<file path="src/rtl/vga_pixel_fetch_if.sv">
// Bundle of the signals between the pixel fetch engine, the memory read port and the display.
// The slave side is the fetch engine; the master side is the memory/display environment.
interface vga_pixel_fetch_if;
  logic        enable;
  logic        frame_start;
  logic        pix_rd;
  logic [15:0] vga_data;
  logic [14:0] vga_addr;
  logic [7:0]  pixel;
  logic        pix_valid;
  logic        underrun;

  modport master (
    output enable, frame_start, pix_rd, vga_data,
    input  vga_addr, pixel, pix_valid, underrun
  );

  modport slave (
    input  enable, frame_start, pix_rd, vga_data,
    output vga_addr, pixel, pix_valid, underrun
  );
endinterface

</file>
<file path="src/rtl/vga_pixel_fetch.sv">
// Framebuffer read engine: streams one frame of 16-bit words into a small FIFO and
// hands them to the display as two rrr_ggg_bb pixels each, flagging any underrun.
module vga_pixel_fetch #(
  parameter int          H_PIX      = 320,
  parameter int          V_PIX      = 200,
  parameter logic [14:0] BASE_ADDR  = 15'h0,
  parameter int          FIFO_DEPTH = 8
) (
  input logic              clk,
  input logic              reset,
  vga_pixel_fetch_if.slave bus
);
  localparam int            FRAME_WORDS = H_PIX * V_PIX / 2;
  localparam int            PW          = $clog2(FIFO_DEPTH);
  localparam logic [14:0]   LAST_WORD   = 15'(FRAME_WORDS - 1);
  localparam logic [PW+1:0] DEPTH_C     = (PW+2)'(FIFO_DEPTH);

  typedef enum logic [1:0] {IDLE, FETCH, DONE} state_t;

  state_t        state_reg;
  logic [14:0]   addr_reg;
  logic [14:0]   cnt_reg;
  logic          inflight_reg;
  logic [15:0]   fifo_mem [FIFO_DEPTH];
  logic [PW-1:0] wr_ptr_reg;
  logic [PW-1:0] rd_ptr_reg;
  logic [PW:0]   count_reg;
  logic [15:0]   word_reg;
  logic          half_reg;
  logic          valid_reg;
  logic          underrun_reg;

  logic [PW+1:0] occupancy;
  logic          issue;
  logic          pop;
  logic          load;
  logic [PW-1:0] next_rd;

  // The unpack register mirrors the FIFO head; the word leaves the FIFO only once
  // its low half has been handed out, so the FIFO alone bounds the read-ahead.
  always_comb begin
    occupancy = {1'b0, count_reg} + {{(PW+1){1'b0}}, inflight_reg};
    issue     = (state_reg == FETCH) && bus.enable && (occupancy < DEPTH_C);
    pop       = valid_reg && half_reg && bus.pix_rd;
    load      = (!valid_reg && (count_reg != '0)) || (pop && (count_reg > (PW+1)'(1)));
    next_rd   = pop ? rd_ptr_reg + PW'(1) : rd_ptr_reg;
  end

  always_ff @(posedge clk) begin
    if (reset && !bus.frame_start && inflight_reg)
      fifo_mem[wr_ptr_reg] <= bus.vga_data;
  end

  always_ff @(posedge clk) begin
    if (!reset) begin
      state_reg    <= IDLE;
      addr_reg     <= BASE_ADDR;
      cnt_reg      <= '0;
      inflight_reg <= 1'b0;
      wr_ptr_reg   <= '0;
      rd_ptr_reg   <= '0;
      count_reg    <= '0;
      word_reg     <= '0;
      half_reg     <= 1'b0;
      valid_reg    <= 1'b0;
      underrun_reg <= 1'b0;
    end else if (bus.frame_start) begin
      // Restart the frame from any state; anything buffered or in flight is stale.
      state_reg    <= FETCH;
      addr_reg     <= BASE_ADDR;
      cnt_reg      <= '0;
      inflight_reg <= 1'b0;
      wr_ptr_reg   <= '0;
      rd_ptr_reg   <= '0;
      count_reg    <= '0;
      word_reg     <= '0;
      half_reg     <= 1'b0;
      valid_reg    <= 1'b0;
      underrun_reg <= 1'b0;
    end else begin
      inflight_reg <= issue;
      if (issue) begin
        addr_reg <= addr_reg + 15'd1;
        cnt_reg  <= cnt_reg + 15'd1;
        if (cnt_reg == LAST_WORD)
          state_reg <= DONE;
      end

      if (inflight_reg)
        wr_ptr_reg <= wr_ptr_reg + PW'(1);
      rd_ptr_reg <= next_rd;
      count_reg  <= count_reg + (PW+1)'(inflight_reg) - (PW+1)'(pop);

      if (load) begin
        word_reg  <= fifo_mem[next_rd];
        half_reg  <= 1'b0;
        valid_reg <= 1'b1;
      end else if (pop) begin
        valid_reg <= 1'b0;
      end else if (valid_reg && bus.pix_rd) begin
        half_reg <= 1'b1;
      end

      if (bus.pix_rd && !valid_reg)
        underrun_reg <= 1'b1;
    end
  end

  assign bus.vga_addr  = addr_reg;
  assign bus.pix_valid = valid_reg;
  assign bus.underrun  = underrun_reg;
  assign bus.pixel     = !valid_reg ? 8'h00 : (half_reg ? word_reg[7:0] : word_reg[15:8]);
endmodule
</file>
<file path="src/flat_wrapper.sv">
// flat-port wrapper written by rule: the top's interface ports become plain ports
module vga_pixel_fetch_flat 
#(
  parameter int          H_PIX      = 320,
  parameter int          V_PIX      = 200,
  parameter logic [14:0] BASE_ADDR  = 15'h0,
  parameter int          FIFO_DEPTH = 8
)
  (clk, reset, bus_enable, bus_frame_start, bus_pix_rd, bus_vga_data, bus_vga_addr, bus_pixel, bus_pix_valid, bus_underrun);
  vga_pixel_fetch_if bus_i ();
  input logic clk;
  input logic reset;
  input wire logic [$bits(bus_i.enable)-1:0] bus_enable;
  input wire logic [$bits(bus_i.frame_start)-1:0] bus_frame_start;
  input wire logic [$bits(bus_i.pix_rd)-1:0] bus_pix_rd;
  input wire logic [$bits(bus_i.vga_data)-1:0] bus_vga_data;
  output wire logic [$bits(bus_i.vga_addr)-1:0] bus_vga_addr;
  output wire logic [$bits(bus_i.pixel)-1:0] bus_pixel;
  output wire logic [$bits(bus_i.pix_valid)-1:0] bus_pix_valid;
  output wire logic [$bits(bus_i.underrun)-1:0] bus_underrun;
  assign bus_i.enable = bus_enable;
  assign bus_i.frame_start = bus_frame_start;
  assign bus_i.pix_rd = bus_pix_rd;
  assign bus_i.vga_data = bus_vga_data;
  assign bus_vga_addr = bus_i.vga_addr;
  assign bus_pixel = bus_i.pixel;
  assign bus_pix_valid = bus_i.pix_valid;
  assign bus_underrun = bus_i.underrun;
  vga_pixel_fetch #(.H_PIX(H_PIX), .V_PIX(V_PIX), .BASE_ADDR(BASE_ADDR), .FIFO_DEPTH(FIFO_DEPTH)) u_core (.clk(clk), .reset(reset), .bus(bus_i));
endmodule
</file>
<file path="config.mk">
export PLATFORM = ihp-sg13g2
export DESIGN_NAME = vga_pixel_fetch_flat
export DESIGN_NICKNAME = d
export VERILOG_FILES = /design/src/rtl/vga_pixel_fetch_if.sv /design/src/rtl/vga_pixel_fetch.sv /design/src/flat_wrapper.sv
export SDC_FILE = /design/constraint.sdc
export NUM_CORES = 1
export LEC_CHECK = 0
export BUFFER_PORTS_ARGS = -buffer_cell sg13g2_buf_2
export CORE_MARGIN = 30
export CORE_UTILIZATION = 44
export CTS_BUF_LIST = sg13g2_buf_8
export CTS_CLUSTER_SIZE = 6
export DETAILED_ROUTE_END_ITERATION = 16
export PLACE_DENSITY = 0.7
export SKIP_CTS_REPAIR_TIMING = 1
export SLEW_MARGIN = 10
export SYNTH_ARGS = -nofsm -noshare
export SYNTH_HDL_FRONTEND = slang
export SYNTH_SLANG_ARGS = --single-unit
</file>
<file path="constraint.sdc">
create_clock -name clk -period 1.7 [get_ports clk]
set_clock_uncertainty 0.1 [all_clocks]
set_input_delay 0.34 -clock clk [delete_from_list [all_inputs] [get_ports clk]]
set_output_delay 0.34 -clock clk [all_outputs]
set_load 0.01 [all_outputs]
</file>
* Word level (Yosys, flattened, before mapping)
Memory sizes are Yosys's and may differ from the RTL's. A register that Yosys moved wholly into a read port is not among the register bits.
Cells that the tools add are included.
Widths: inputs -> output; s select.
** Word-level totals
- Register bits :: 46
- RAM bits :: 128
- Bits of input ports :: 21
- Output and inout bits :: 25
- Logic and storage cells :: 57
- Memories :: 1
** Operators by class
- Add/subtract/negate cells :: 7
- $lt $le $gt $ge :: 2
- Equal/unequal tests :: 2
- Multiplexer cells :: 10
- Bitwise gates (word level) :: 2
- Reduce and logical (&&, ||, !) cells :: 22
** Memories
- u_core.fifo_mem :: depth 8, width 16, rd ports 1, clocked after Yosys merged registers in 1, write ports 1, line vga_pixel_fetch.sv:24 : logic [15:0] fifo_mem [FIFO_DEPTH];
** Operator list (count)
- $add 15x1->15 const B :: 2
- $mux 8 :: 2
- $eq 15x15->1 const B :: 1
- $logic_and 1x1->1 :: 10
- $mux 1 :: 7
- $add 3x1->3 const B :: 2
- $reduce_and 2->1 :: 3
- $reduce_bool 2->1 :: 3
- $add 4x1->5 :: 1
- $lt 5x4->1 const B :: 1
- $add 4x1->4 :: 1
- $gt 4x1->1 const B :: 1
- $reduce_bool 4->1 :: 1
- $sub 4x1->4 :: 1
- $mux 3 :: 1
- $reduce_or 3->1 :: 1
- $eq 2x1->1 const B :: 1
- $logic_not 1->1 :: 2
- $not 1->1 :: 2
- $reduce_or 2->1 :: 1
- $logic_or 1x1->1 :: 1

* Longest topological paths before layout
Gate-level depths: netlist (run 1).
- Word-level depth :: 5
- Mapped depth :: 9
- Depth with buffers taken out :: 5

* Worst setup path before layout (run 1)
No wires, ideal clock.
- Kind :: input to register
- Start :: input port bus_enable
- End :: register u_core.cnt_reg[14]
- Data arrival time :: 1.200 ns
- Required time :: 1.476 ns
- Path slack :: 0.276 ns
- Stages :: 7
- Cells stage by stage :: nand2b_1 -> or4_1 -> buf_1 -> or3_1 -> buf_2 -> or3_1 -> a21oi_1
** Between the ends
- Longest elaborated chain between the ends :: 2
** RTL lines
- start, declared :: line flat_wrapper.sv:13 : input wire logic [$bits(bus_i.enable)-1:0] bus_enable;
- $logic_and 1x1->1 (2 in a row) :: line vga_pixel_fetch.sv:43 : issue = (state_reg == FETCH) && bus.enable && (occupancy < DEPTH_C);
- end signal, assigned :: line vga_pixel_fetch.sv:84 : cnt_reg <= cnt_reg + 15'd1;
- end, declared :: line vga_pixel_fetch.sv:22 : logic [14:0] cnt_reg;
Every way passes these cells.
A chain may end at the register's enable or synchronous reset.

* Worst setup path in the final report (run 1)
- Start :: register u_core.valid_reg (netlist: u_core.bus.pix_valid)
- End :: output port bus_pixel[5]
** Between the ends
- Longest elaborated chain between the ends :: 1
** RTL lines
- start, declared :: line vga_pixel_fetch.sv:30 : logic valid_reg;
- start signal, assigned :: line vga_pixel_fetch.sv:65 : valid_reg <= 1'b0;
- start signal, assigned :: line vga_pixel_fetch.sv:78 : valid_reg <= 1'b0;
- start signal, assigned :: line vga_pixel_fetch.sv:97 : valid_reg <= 1'b1;
- $mux 8 :: line vga_pixel_fetch.sv:112 : assign bus.pixel = !valid_reg ? 8'h00 : (half_reg ? word_reg[7:0] : word_reg[15:8]);
- end, declared :: line flat_wrapper.sv:18 : output wire logic [$bits(bus_i.pixel)-1:0] bus_pixel;
Every way passes these cells.

==> Implementation_results.wiki, run 1 <==
{| class="wikitable"
! Metric !! Value
|-
| Sum of Metal4 wire segment lengths after detailed routing || 889 um
|-
| Area of the multi-input gates || about 0.0075 mm2
|-
| Total vias in the final route || ~7500
|-
| Status || complete, but fails checks
|-
| Pin count of the biggest net entering global routing || 17
|-
| Vias/cell || between 5 and 6
|-
| Total power per unit cell area || roughly 470 mW/mm2
|-
| Clock slew at reported path FFs || ~0.03 ns
|-
| Finished Cell Area || 0.0210 mm2
|-
| Wire length per cell after detailed routing || ~26 um
|-
| Sink of the worst hold path || u_core.fifo_mem[4][15]$_DFFE_PP_
|-
| Clock network latency to the later pin of the worst-skew pair || ~0.31 ns
|-
| Horizontal die dimension || 262 um
|-
| DRC violation count after routing || 0
|-
| Yosys warning count || 1
|-
| Flop and latch count out of synthesis || 190
|-
| Data arrival time at the worst-slack endpoint || 1.13 ns
|-
| CTS tree || built
|-
| Setup Crit Path Kind || flop to output pin
|-
| Mean Syn Cell Area || around 18 um2
|-
| Overall routed net length || approximately 34000 um
|-
| Depth of the worst register-to-register path || 7
|-
| Register-to-register path setup slack || about 0.18 ns
|-
| Reg2Reg Launch Point || u_core.rd_ptr_reg[0]$_SDFF_PP0_
|-
| Number of buffers between clock root and the deepest sink || 3
|-
| Post-synth top area cell || sg13g2_dfrbpq_1
|-
| H-tree depth reported by CTS || 5
|-
| Transition time of the tightest slew-check pin || ~0.26 ns
|-
| First-pass iteration count of the detailed router || 5
|-
| DP HPWL || 25800 um
|-
| Pins over their fanout limit || 1
|-
| Reg2Reg Capture Point || u_core.word_reg[14]$_SDFFE_PP0P_
|-
| Metal2 layer wirelength in the final routing || roughly 18000 um
|-
| Row count || 53
|-
| Startpoint kind of the worst setup timing path || flop
|-
| Area added between synthesis and finish || 17.5%
|-
| Top cell type's share of synthesized area || between 50 and 60%
|-
| Fraction of layout instances using a drive strength above 1 || 10.4%
|-
| Clock root buffer || sg13g2_buf_8
|-
| Gr usage total || under 10%
|-
| Detailed router's first-iteration violation count || 368
|-
| Cts bufs inserted || between 40 and 50
|-
| Layout Cells excl Fill || roughly 1300
|-
| Port bufs || 45
|-
| Most common cell in the netlist || sg13g2_dfrbpq_1
|-
| Lkg Pwr || ~1.3 uW
|-
| Ant diodes || 0
|-
| Setup violations, final || 0
|-
| Violations in the final reports || fanout limit
|-
| Placed Cells incl. Taps || 1223
|-
| Max-slew headroom at the worst pin || 89.4%
|-
| GRT overflow || 0
|-
| Final-stage net count || around 1300
|-
| Hold Path Depth || 3
|-
| Area taken by flip-flops and latches || around 0.0093 mm2
|-
| Core outline area || slightly above 0.04 mm2
|-
| Final-layout fill cell count || ~2200
|-
| Post-synthesis cell count || around 980
|-
| Vias in the first global route || 7767
|-
| Maximum capacitance violations || 0
|-
| RSZ-0062 raised after global routing || no
|-
| Total power consumption of the routed design || 9940 uW
|-
| Pre-CTS worst setup slack || -0.0158 ns
|-
| Worst vdd rail ir drop || roughly 23 mV
|-
| Number of placed I/O pins || 46
|-
| Last weighted congestion value of the routability-driven placer || approximately 0.5
|-
| Number of max-slew violations in the final report || 0
|-
| Placed standard-cell area || about 0.02 mm2
|-
| Top cell types by occurrence after synthesis || 190 x sg13g2_dfrbpq_1, 149 x sg13g2_mux2_1, 85 x sg13g2_o21ai_1, 69 x sg13g2_a21oi_1, 68 x sg13g2_nand2_1
|-
| Number of flip-flops in the largest register || 128
|-
| Launch point of the worst path || u_core.bus.pix_valid$_SDFFE_PP0P_
|-
| Final Hold Slack || about 0.16 ns
|-
| Initial Utilization || 44.4%
|-
| Number of sinks handled by clock tree synthesis || 190
|-
| Number of hold-slack violations in the final timing report || 0
|-
| Endpoint kind of the worst setup timing path || output pin
|-
| Sequential area share after synthesis || 52.1%
|-
| Fin crit period || 1.57 ns
|-
| CP max FO || 6
|-
| Global-route wire length before repair || between 50000 and 60000 um
|-
| Leading post-synthesis cells by cell area || sg13g2_dfrbpq_1 52%, sg13g2_mux2_1 15%, sg13g2_o21ai_1 4.3%
|-
| PnR worst setup slack || 0.135 ns
|-
| Crit path required time || ~1.3 ns
|-
| Hold Path Origin || bus_vga_data[15]
|-
| Maximum operating frequency || 0.639 GHz
|-
| Synthesized area || between 0.015 and 0.02 mm2
|-
| Unique cell type count in the Yosys netlist || 32
|-
| Fraction of the cycle the final worst path needs || around 92%
|-
| Class of the tightest hold or removal check || primary input to flop
|-
| Tap cells || 0
|-
| Amount of wire on Metal3 after detailed routing || roughly 15000 um
|-
| Die footprint || 0.0684 mm2
|-
| Height of the die || 262 um
|-
| Most frequently used flop master after synthesis || sg13g2_dfrbpq_1
|-
| Number of antenna violations at the first check in global routing || 0
|-
| DRT antenna net count || 0
|}
==> cells by family (layout without fill, tap and decap cells) <==
group	count (synthesis)	count (layout)	share of synthesized area, %
AND/OR/NAND/NOR	257	257	12.6
XOR/XNOR	30	30	2.44
other	1	190	0.0406
AO/OA/AOI/OAI	219	219	12.0
flip-flops	190	190	52.1
buffers and inverters	130	239	5.77
multiplexers	149	149	15.1
==> power breakdown <==
group	internal (uW)	switching [uW]	total [uW]
sequential	6160	62.2	6230
combinational	147	187	334
clock	2110	1260	3380
==> layer usage <==
metal	vias up	part of all wire, %	global-route usage [%]
Metal5	-	0.13	0
Metal4	2	2.6	0.0813
Metal3	164	45	10.6
Metal2	3408	52	15.9
Metal1	3969	-	-
==> area by class of cell <==
class                           count  share of cell area (%)
Sequential cell                   190                    44.3
Multi-Input combinational cell    655                    35.8
Timing Repair Buffer              159                    6.94
Tie cell                          190                    6.57
Clock buffer                       49                    5.51
Inverter                           29                   0.752
Clock inverter                      2                  0.0519
==> metrics by stage <==
stage / util (%) / TNS (ns)
floorplan: - / 0
global placement: 49.2 / -0.0111
detailed placement: 49.2 / -0.0370
CTS: 52.1 / -0.00377
global route: 52.1 / 0
finish: 52.1 / 0
==> worst max path at each step <==
| stage | to | slack, ns | cells after the start |
|---|---|---|---|
| 4_1_cts | bus_pixel[5] | -0.004 | 5 |
| 3_3_place_gp | u_core.fifo_mem[2][6]$_DFFE_PP_ | -0.004 | 7 |
| 6_report | bus_pixel[5] | 0.13 | 4 |
| 2_1_floorplan | u_core.cnt_reg[14]$_SDFFE_PP0P_ | 0.28 | 7 |
| 3_5_place_dp | u_core.word_reg[4]$_SDFFE_PP0P_ | -0.02 | 8 |
| 5_1_grt | bus_pixel[5] | 0.05 | 5 |
==> cell usage in the layout, fill, tap and decap left out, types with 13 or more instances in the layout <==
cell / instances
sg13g2_buf_1: 79
sg13g2_buf_8: 58
sg13g2_xnor2_1: 17
sg13g2_nor2_1: 63
sg13g2_xor2_1: 13
sg13g2_nand2b_1: 17
sg13g2_tiehi: 190
sg13g2_dfrbpq_1: 189
sg13g2_and3_1: 17
sg13g2_nand3_1: 16
sg13g2_mux2_1: 149
sg13g2_a21o_1: 16
sg13g2_a22oi_1: 48
sg13g2_a21oi_1: 69
sg13g2_nor3_1: 39
sg13g2_buf_2: 66
sg13g2_nand2_1: 68
sg13g2_o21ai_1: 85
sg13g2_inv_1: 31
==> critical path, cell delays in order, from the launching register on <==
cell             delay, ns
sg13g2_dfrbpq_1       0.23
sg13g2_inv_1          0.16
sg13g2_buf_1          0.15
sg13g2_a21oi_1        0.15
sg13g2_buf_2          0.13
Note: power is estimated with default switching activity, not from simulation.
==> run 2, diff against run 1 <==
CTS_BUF_LIST = sg13g2_buf_4   (was sg13g2_buf_8)
RECOVER_POWER = 25   (was default)
==> run 2 against run 1 <==
Against the previous run:
- the flow still finishes with violations (fanout limit)
- non-clock buffer count is the same
- global-route usage is essentially flat
- power shrank 13%
- setup slack lost 0.019 ns
- cell area shrank 2.4%
- combinational power is essentially flat
- utilization shrank 1.3 points
- final cell count is the same
- maximum frequency shrank 1.2%
- critical path type unchanged
==> Implementation_results.wiki, run 2 (synthesized netlist as in run 1, its figures left out) <==
{| class="wikitable"
! Metric !! Value
|-
| Status || complete, but fails checks
|-
| Violations in the final reports || fanout limit
|-
| Ant diodes || 0 (unchanged)
|-
| Pin count of the biggest net entering global routing || 17 (unchanged)
|-
| Core outline area || 0.0403 mm2 (unchanged)
|-
| Layout Cells excl Fill || 1274 (unchanged)
|-
| Die footprint || 0.0684 mm2 (unchanged)
|-
| Number of hold-slack violations in the final timing report || 0 (unchanged)
|-
| Fin crit period || 1.58 ns (+0.0189 ns)
|-
| Row count || 53 (unchanged)
|-
| Total vias in the final route || 7501 (-0.56%)
|-
| Slowest stage cell on the critical path || sg13g2_dfrbpq_2
|-
| Detailed router's first-iteration violation count || 407 (+11%)
|-
| Initial Utilization || 44.4% (unchanged)
|-
| Vias/cell || 5.89 (-0.56%)
|-
| Final-stage net count || 1295 (unchanged)
|-
| Area added between synthesis and finish || 14.6%
|-
| H-tree depth reported by CTS || 5 (unchanged)
|-
| Clock slew at reported path FFs || 0.04 ns (about the same)
|-
| Maximum operating frequency || 0.631 GHz (-1.2%)
|-
| DRC violation count after routing || 0 (unchanged)
|-
| Number of antenna violations at the first check in global routing || 0 (unchanged)
|-
| Max-slew headroom at the worst pin || 87.5% (-2.0 points)
|-
| GRT overflow || 0 (unchanged)
|-
| Number of placed I/O pins || 46 (unchanged)
|-
| Final standard cell utilization of the core || 50.8% (-1.3 points)
|-
| Gr usage total || 6.48% (-0.037 points)
|-
| Number of sinks handled by clock tree synthesis || 190 (unchanged)
|-
| Vias in the first global route || 7771 (+0.051%)
|-
| DRT antenna net count || 0 (unchanged)
|-
| Height of the die || 262 um (unchanged)
|-
| Delay of the slowest cell on the worst path || 0.22 ns (about the same)
|-
| Horizontal die dimension || 262 um (unchanged)
|-
| Overall routed net length || 33500 um (-0.23%)
|-
| Clock network latency to the later pin of the worst-skew pair || 0.41 ns (+0.10 ns)
|-
| Startpoint kind of the worst setup timing path || flop
|-
| First-pass iteration count of the detailed router || 5 (unchanged)
|-
| Number of buffers between clock root and the deepest sink || 3 (unchanged)
|-
| DP HPWL || 25800 um (unchanged)
|-
| Last weighted congestion value of the routability-driven placer || 0.502 (unchanged)
|-
| Most common cell after layout, fill and taps aside || sg13g2_tiehi
|-
| Global-route wire length before repair || 52200 um (-0.45%)
|-
| Number of max-slew violations in the final report || 0 (unchanged)
|-
| Fraction of the cycle the final worst path needs || 93.2% (+1.1 points)
|-
| Number of flip-flops in the largest register || 128 (unchanged)
|-
| Wire length per cell after detailed routing || 26.3 um (-0.23%)
|-
| Transition time of the tightest slew-check pin || 0.314 ns (+0.0497 ns)
|-
| Lkg Pwr || 1.33 uW (+0.35%)
|-
| Endpoint kind of the worst setup timing path || output pin
|-
| Class of the tightest hold or removal check || primary input to flop
|-
| Maximum capacitance violations || 0 (unchanged)
|-
| Fraction of layout instances using a drive strength above 1 || 8.87% (-1.5 points)
|-
| CP max FO || 8 (+2)
|-
| Port bufs || 45 (unchanged)
|-
| Crit path required time || 1.26 ns (about the same)
|-
| Data arrival time at the worst-slack endpoint || 1.14 ns (about the same)
|-
| Commonest non-fill, non-tap cells in the layout || 190 x sg13g2_tiehi, 189 x sg13g2_dfrbpq_1, 149 x sg13g2_mux2_1
|-
| Worst vdd rail ir drop || 7.36 mV (-68%)
|-
| CTS tree || built
|-
| Final-layout fill cell count || 2262 (+3.4%)
|-
| Placed Cells incl. Taps || 1223 (unchanged)
|-
| Cts bufs inserted || 49 (unchanged)
|-
| Pins over their fanout limit || 1 (unchanged)
|-
| Setup violations, final || 0 (unchanged)
|-
| Total power per unit cell area || 423 mW/mm2 (-11%)
|-
| Most common cell type on the critical path || sg13g2_buf_2
|-
| Critical-path cell list || buf_2 -> buf_4 -> nand2b_1 -> a21oi_2 -> buf_2
|-
| Setup Crit Path Kind || flop to output pin
|-
| Total Neg Setup Slack || 0 ns (unchanged)
|-
| Tap cells || 0 (unchanged)
|-
| Clock root buffer || sg13g2_buf_4
|}
[run 2: cell count changes in the layout (fill, tap and decap cells not counted), moves of 2 or more]
cell / delta
sg13g2_buf_4: +49
sg13g2_buf_2: -19
sg13g2_a21oi_1: -2
sg13g2_buf_8: -51
sg13g2_a21oi_2: +2
sg13g2_buf_1: +21
[run 2: metal layers]
| layer | routed length, um | part of all wire (%) | vias up | track usage (%) |
|---|---|---|---|---|
| Metal1 | - | - | 3962 | - |
| Metal2 | 17400 | 52 | 3355 | 15.8 |
| Metal3 | 15100 | 45 | 180 | 10.6 |
| Metal4 | 997 | 3.0 | 4 | 0.0625 |
| Metal5 | 14 | 0.042 | - | 0 |
[run 2: worst max-delay path: cells and delay by family (launching register included)]
| family | cells | cell delay (ns) |
|---|---|---|
| buffers and inverters | 3 | 0.33 |
| and+or+nand+nor | 1 | 0.10 |
| DFF | 1 | 0.22 |
| AOI/OAI and AO/OA | 1 | 0.10 |
[run 2: worst paths after layout]
kind / cells after the start / endpoint / startpoint / slack (ns)
worst max-delay path: 5 / bus_pixel[5] / u_core.half_reg$_SDFFE_PP0P_ / 0.12
worst min-delay path: 3 / u_core.fifo_mem[4][15]$_DFFE_PP_ / bus_vga_data[15] / 0.06
worst max register to register: 7 / u_core.word_reg[14]$_SDFFE_PP0P_ / u_core.rd_ptr_reg[0]$_SDFF_PP0_ / 0.18
worst min register to register: 2 / u_core.bus.underrun$_SDFFE_PP0P_ / u_core.bus.underrun$_SDFFE_PP0P_ / 0.19
[run 2: cell type report]
cell class              count  area (um2)  share of cell area (%)
flip-flops and latches    190        9310                    45.4
multi-input cells         655        7520                    36.7
repair buffers            159        1390                    6.78
tie cells                 190        1380                    6.73
clock buffers              49         711                    3.47
inverters                  29         160                   0.779
clock inverters             2        10.9                  0.0531
[run 2: stage by stage]
stage	hold WS (ns)	setup WS, ns	power (uW)	instance area, um2
2_1_floorplan	0.165	0.276	6510	19200
3_3_place_gp	0.180	-0.00366	6590	19800
3_5_place_dp	0.184	-0.0158	6600	19800
4_1_cts	0.0366	-0.0991	8690	20500
5_1_grt	0.0245	-0.00481	8930	20500
6_report	0.0622	0.116	8660	20500
[run 2: power breakdown]
| group | switching [uW] | internal, uW | total, uW |
|---|---|---|---|
| Combinational | 188 | 147 | 335 |
| Sequential | 61.1 | 6140 | 6200 |
| Clock | 1060 | 1060 | 2120 |
| Total | 1310 | 7340 | 8660 |
==> run 3, diff against run 2 <==
clock period = 1.6 ns   (was 1.7 ns; I/O delays follow)
==> run 3 against run 2 <==
Against the previous run:
- the flow still finishes with violations (fanout limit)
- global-route usage shrank 0.10 points
- setup slack lost 0.035 ns
- clock power increased by 7%
- utilization up 0.32 points
- cell area increased by 0.62%
- sequential cell count stayed put
- sequential share of layout area decreased by 0.27 points
- combinational power is 5% higher
- critical path depth is 1 lower
- register-to-register slack got worse by 0.08 ns
- hold slack worse by 0.027 ns
- largest cell class unchanged
- highest routed layer unchanged
==> Implementation_results.wiki, run 3 (synthesized netlist as in run 1, its figures left out) <==
{| class="wikitable"
! Metric !! Value
|-
| Hold Path Origin || bus_vga_data[15]
|-
| Clock network latency to the later pin of the worst-skew pair || 0.41 ns (about the same)
|-
| Status || complete, but fails checks
|-
| Fin crit period || approximately 1.5 ns
|-
| Area added between synthesis and finish || 15.3%
|-
| Number of antenna violations at the first check in global routing || 0 (unchanged)
|-
| Clock root buffer || sg13g2_buf_4
|-
| Most common cell type on the critical path || sg13g2_buf_2
|-
| GRT overflow || 0 (unchanged)
|-
| Critical-path cell list || buf_2 -> nand2b_1 -> a21oi_2 -> buf_2
|-
| DP HPWL || 25900 um (+0.47%)
|-
| Ant diodes || 0 (unchanged)
|-
| Vias in the first global route || 7633 (-1.8%)
|-
| Number of max-slew violations in the final report || 0 (unchanged)
|-
| CP max FO || 8 (unchanged)
|-
| Delay of the slowest cell on the worst path || 0.24 ns (+0.02 ns)
|-
| Global-route wire length before repair || 51400 um (-1.4%)
|-
| Cts bufs inserted || 49 (unchanged)
|-
| Last weighted congestion value of the routability-driven placer || 0.507 (+1.0%)
|-
| Data arrival time at the worst-slack endpoint || 1.10 ns (-0.04 ns)
|-
| Startpoint kind of the worst setup timing path || flop
|-
| Number of hold-slack violations in the final timing report || 0 (unchanged)
|-
| Max-slew headroom at the worst pin || 88.9% (+1.4 points)
|-
| Crit path required time || 1.18 ns (-0.08 ns)
|-
| CTS tree || built
|-
| Horizontal die dimension || 262 um (unchanged)
|-
| Depth of the worst register-to-register path || 7 (unchanged)
|-
| Setup Crit Path Kind || flop to output pin
|-
| Maximum capacitance violations || 0 (unchanged)
|-
| Vias/cell || 5.85 (-0.71%)
|-
| Fraction of layout instances using a drive strength above 1 || 9.62% (+0.75 points)
|-
| H-tree depth reported by CTS || 5 (unchanged)
|-
| Violations in the final reports || fanout limit
|-
| Port bufs || 45 (unchanged)
|-
| Commonest non-fill, non-tap cells in the layout || 190 x sg13g2_tiehi, 188 x sg13g2_dfrbpq_1, 149 x sg13g2_mux2_1
|-
| RSZ-0062 raised after global routing || no
|-
| Number of buffers between clock root and the deepest sink || 3 (unchanged)
|-
| Finished Cell Area || 0.0206 mm2 (+0.62%)
|-
| Pin count of the biggest net entering global routing || 17 (unchanged)
|-
| Most common cell after layout, fill and taps aside || sg13g2_tiehi
|-
| Wire length per cell after detailed routing || 25.8 um (-2.1%)
|-
| Height of the die || 262 um (unchanged)
|-
| Fraction of the cycle the final worst path needs || ~95%
|-
| Lkg Pwr || 1.32 uW (-0.76%)
|-
| Transition time of the tightest slew-check pin || 0.279 ns (-0.0350 ns)
|-
| Total power per unit cell area || 446 mW/mm2 (+5.6%)
|-
| Number of placed I/O pins || 46 (unchanged)
|-
| Maximum operating frequency || 0.658 GHz
|-
| Clock slew at reported path FFs || 0.05 ns (about the same)
|-
| Overall routed net length || 33000 um (-1.7%)
|-
| Final-stage net count || 1300 (+0.39%)
|-
| Reg2Reg Launch Point || u_core.rd_ptr_reg[0]$_SDFF_PP0_
|-
| Row count || 53 (unchanged)
|-
| DRC violation count after routing || 0 (unchanged)
|-
| Hold Path Depth || 3 (unchanged)
|-
| Placed standard-cell area || 0.0199 mm2 (+0.54%)
|-
| Number of flip-flops in the largest register || 128 (unchanged)
|-
| Setup violations, final || 0 (unchanged)
|-
| Total vias in the final route || 7477 (-0.32%)
|-
| Die footprint || 0.0684 mm2 (unchanged)
|-
| Detailed router's first-iteration violation count || 380 (-6.6%)
|-
| Core outline area || 0.0403 mm2 (unchanged)
|-
| Tap cells || 0 (unchanged)
|-
| Class of the tightest hold or removal check || primary input to flop
|-
| Slowest stage cell on the critical path || sg13g2_dfrbpq_2
|-
| Total power consumption of the routed design || 9200 uW (+6.3%)
|-
| Number of sinks handled by clock tree synthesis || 190 (unchanged)
|-
| DRT antenna net count || 0 (unchanged)
|-
| Endpoint kind of the worst setup timing path || output pin
|-
| Reg2Reg Capture Point || u_core.word_reg[8]$_SDFFE_PP0P_
|-
| Gr usage total || 6.37% (-0.10 points)
|-
| Initial Utilization || 44.4% (unchanged)
|-
| Sink of the worst hold path || u_core.fifo_mem[4][15]$_DFFE_PP_
|-
| First-pass iteration count of the detailed router || 5 (unchanged)
|-
| Pins over their fanout limit || 1 (unchanged)
|-
| Worst vdd rail ir drop || 8.12 mV (+10%)
|-
| Register-to-register path setup slack || 0.10 ns (-0.08 ns)
|}
[run 3: worst max path at each step]
stage	start	end	slack [ns]	depth (start not counted)
detailed placement	bus_frame_start	u_core.fifo_mem[1][11]$_DFFE_PP_	-0.008	6
floorplan	bus_enable	u_core.cnt_reg[14]$_SDFFE_PP0P_	0.20	7
CTS	u_core.bus.pix_valid$_SDFFE_PP0P_	bus_pixel[5]	-0.10	4
global placement	bus_pix_rd	u_core.word_reg[2]$_SDFFE_PP0P_	0.02	8
finish	u_core.half_reg$_SDFFE_PP0P_	bus_pixel[2]	0.08	4
global route	u_core.rd_ptr_reg[0]$_SDFF_PP0_	u_core.word_reg[3]$_SDFFE_PP0P_	0.002	7
[run 3: final cells by class]
type                            count  area [um2]
Clock buffer                       49         711
Sequential cell                   190        9310
Multi-Input combinational cell    655        7540
Tie cell                          190        1380
Inverter                           29         163
Clock inverter                      2        10.9
Fill cell                        2271       19700
Timing Repair Buffer              164        1500
[run 3: worst max-delay path: cells and delay by family, from the launching register on]
| kind | cells | cell delay [ns] |
|---|---|---|
| compound gates | 1 | 0.12 |
| buf+inv | 2 | 0.24 |
| flops | 1 | 0.24 |
| simple gates | 1 | 0.11 |
[run 3: power breakdown]
part | internal [uW] | switching (uW)
Combinational | 156 | 197
Clock | 1130 | 1140
Sequential | 6520 | 64.5
[run 3: per-layer routing]
layer | vias to the layer above | wire, um | GRT usage [%]
Metal1 | 3968 | - | -
Metal2 | 3351 | 17000 | 15.4
Metal3 | 155 | 15000 | 10.5
Metal4 | 3 | 919 | 0.100
Metal5 | - | 19 | 0
[run 3: stage by stage]
stage / setup TNS, ns / setup slack (ns) / utilization (%) / hold WS [ns] / instances
3_5_place_dp: -0.0177 / -0.00795 / 49.5 / 0.183 / 1228
6_report: 0 / 0.0804 / 51.2 / 0.0348 / 1279
3_3_place_gp: 0 / 0.0231 / 49.5 / 0.184 / 1228
2_1_floorplan: 0 / 0.196 / - / 0.165 / 1165
5_1_grt: 0 / 0.00189 / 51.2 / 0.00816 / 1279
4_1_cts: -0.444 / -0.101 / 51.3 / 0.0197 / 1279
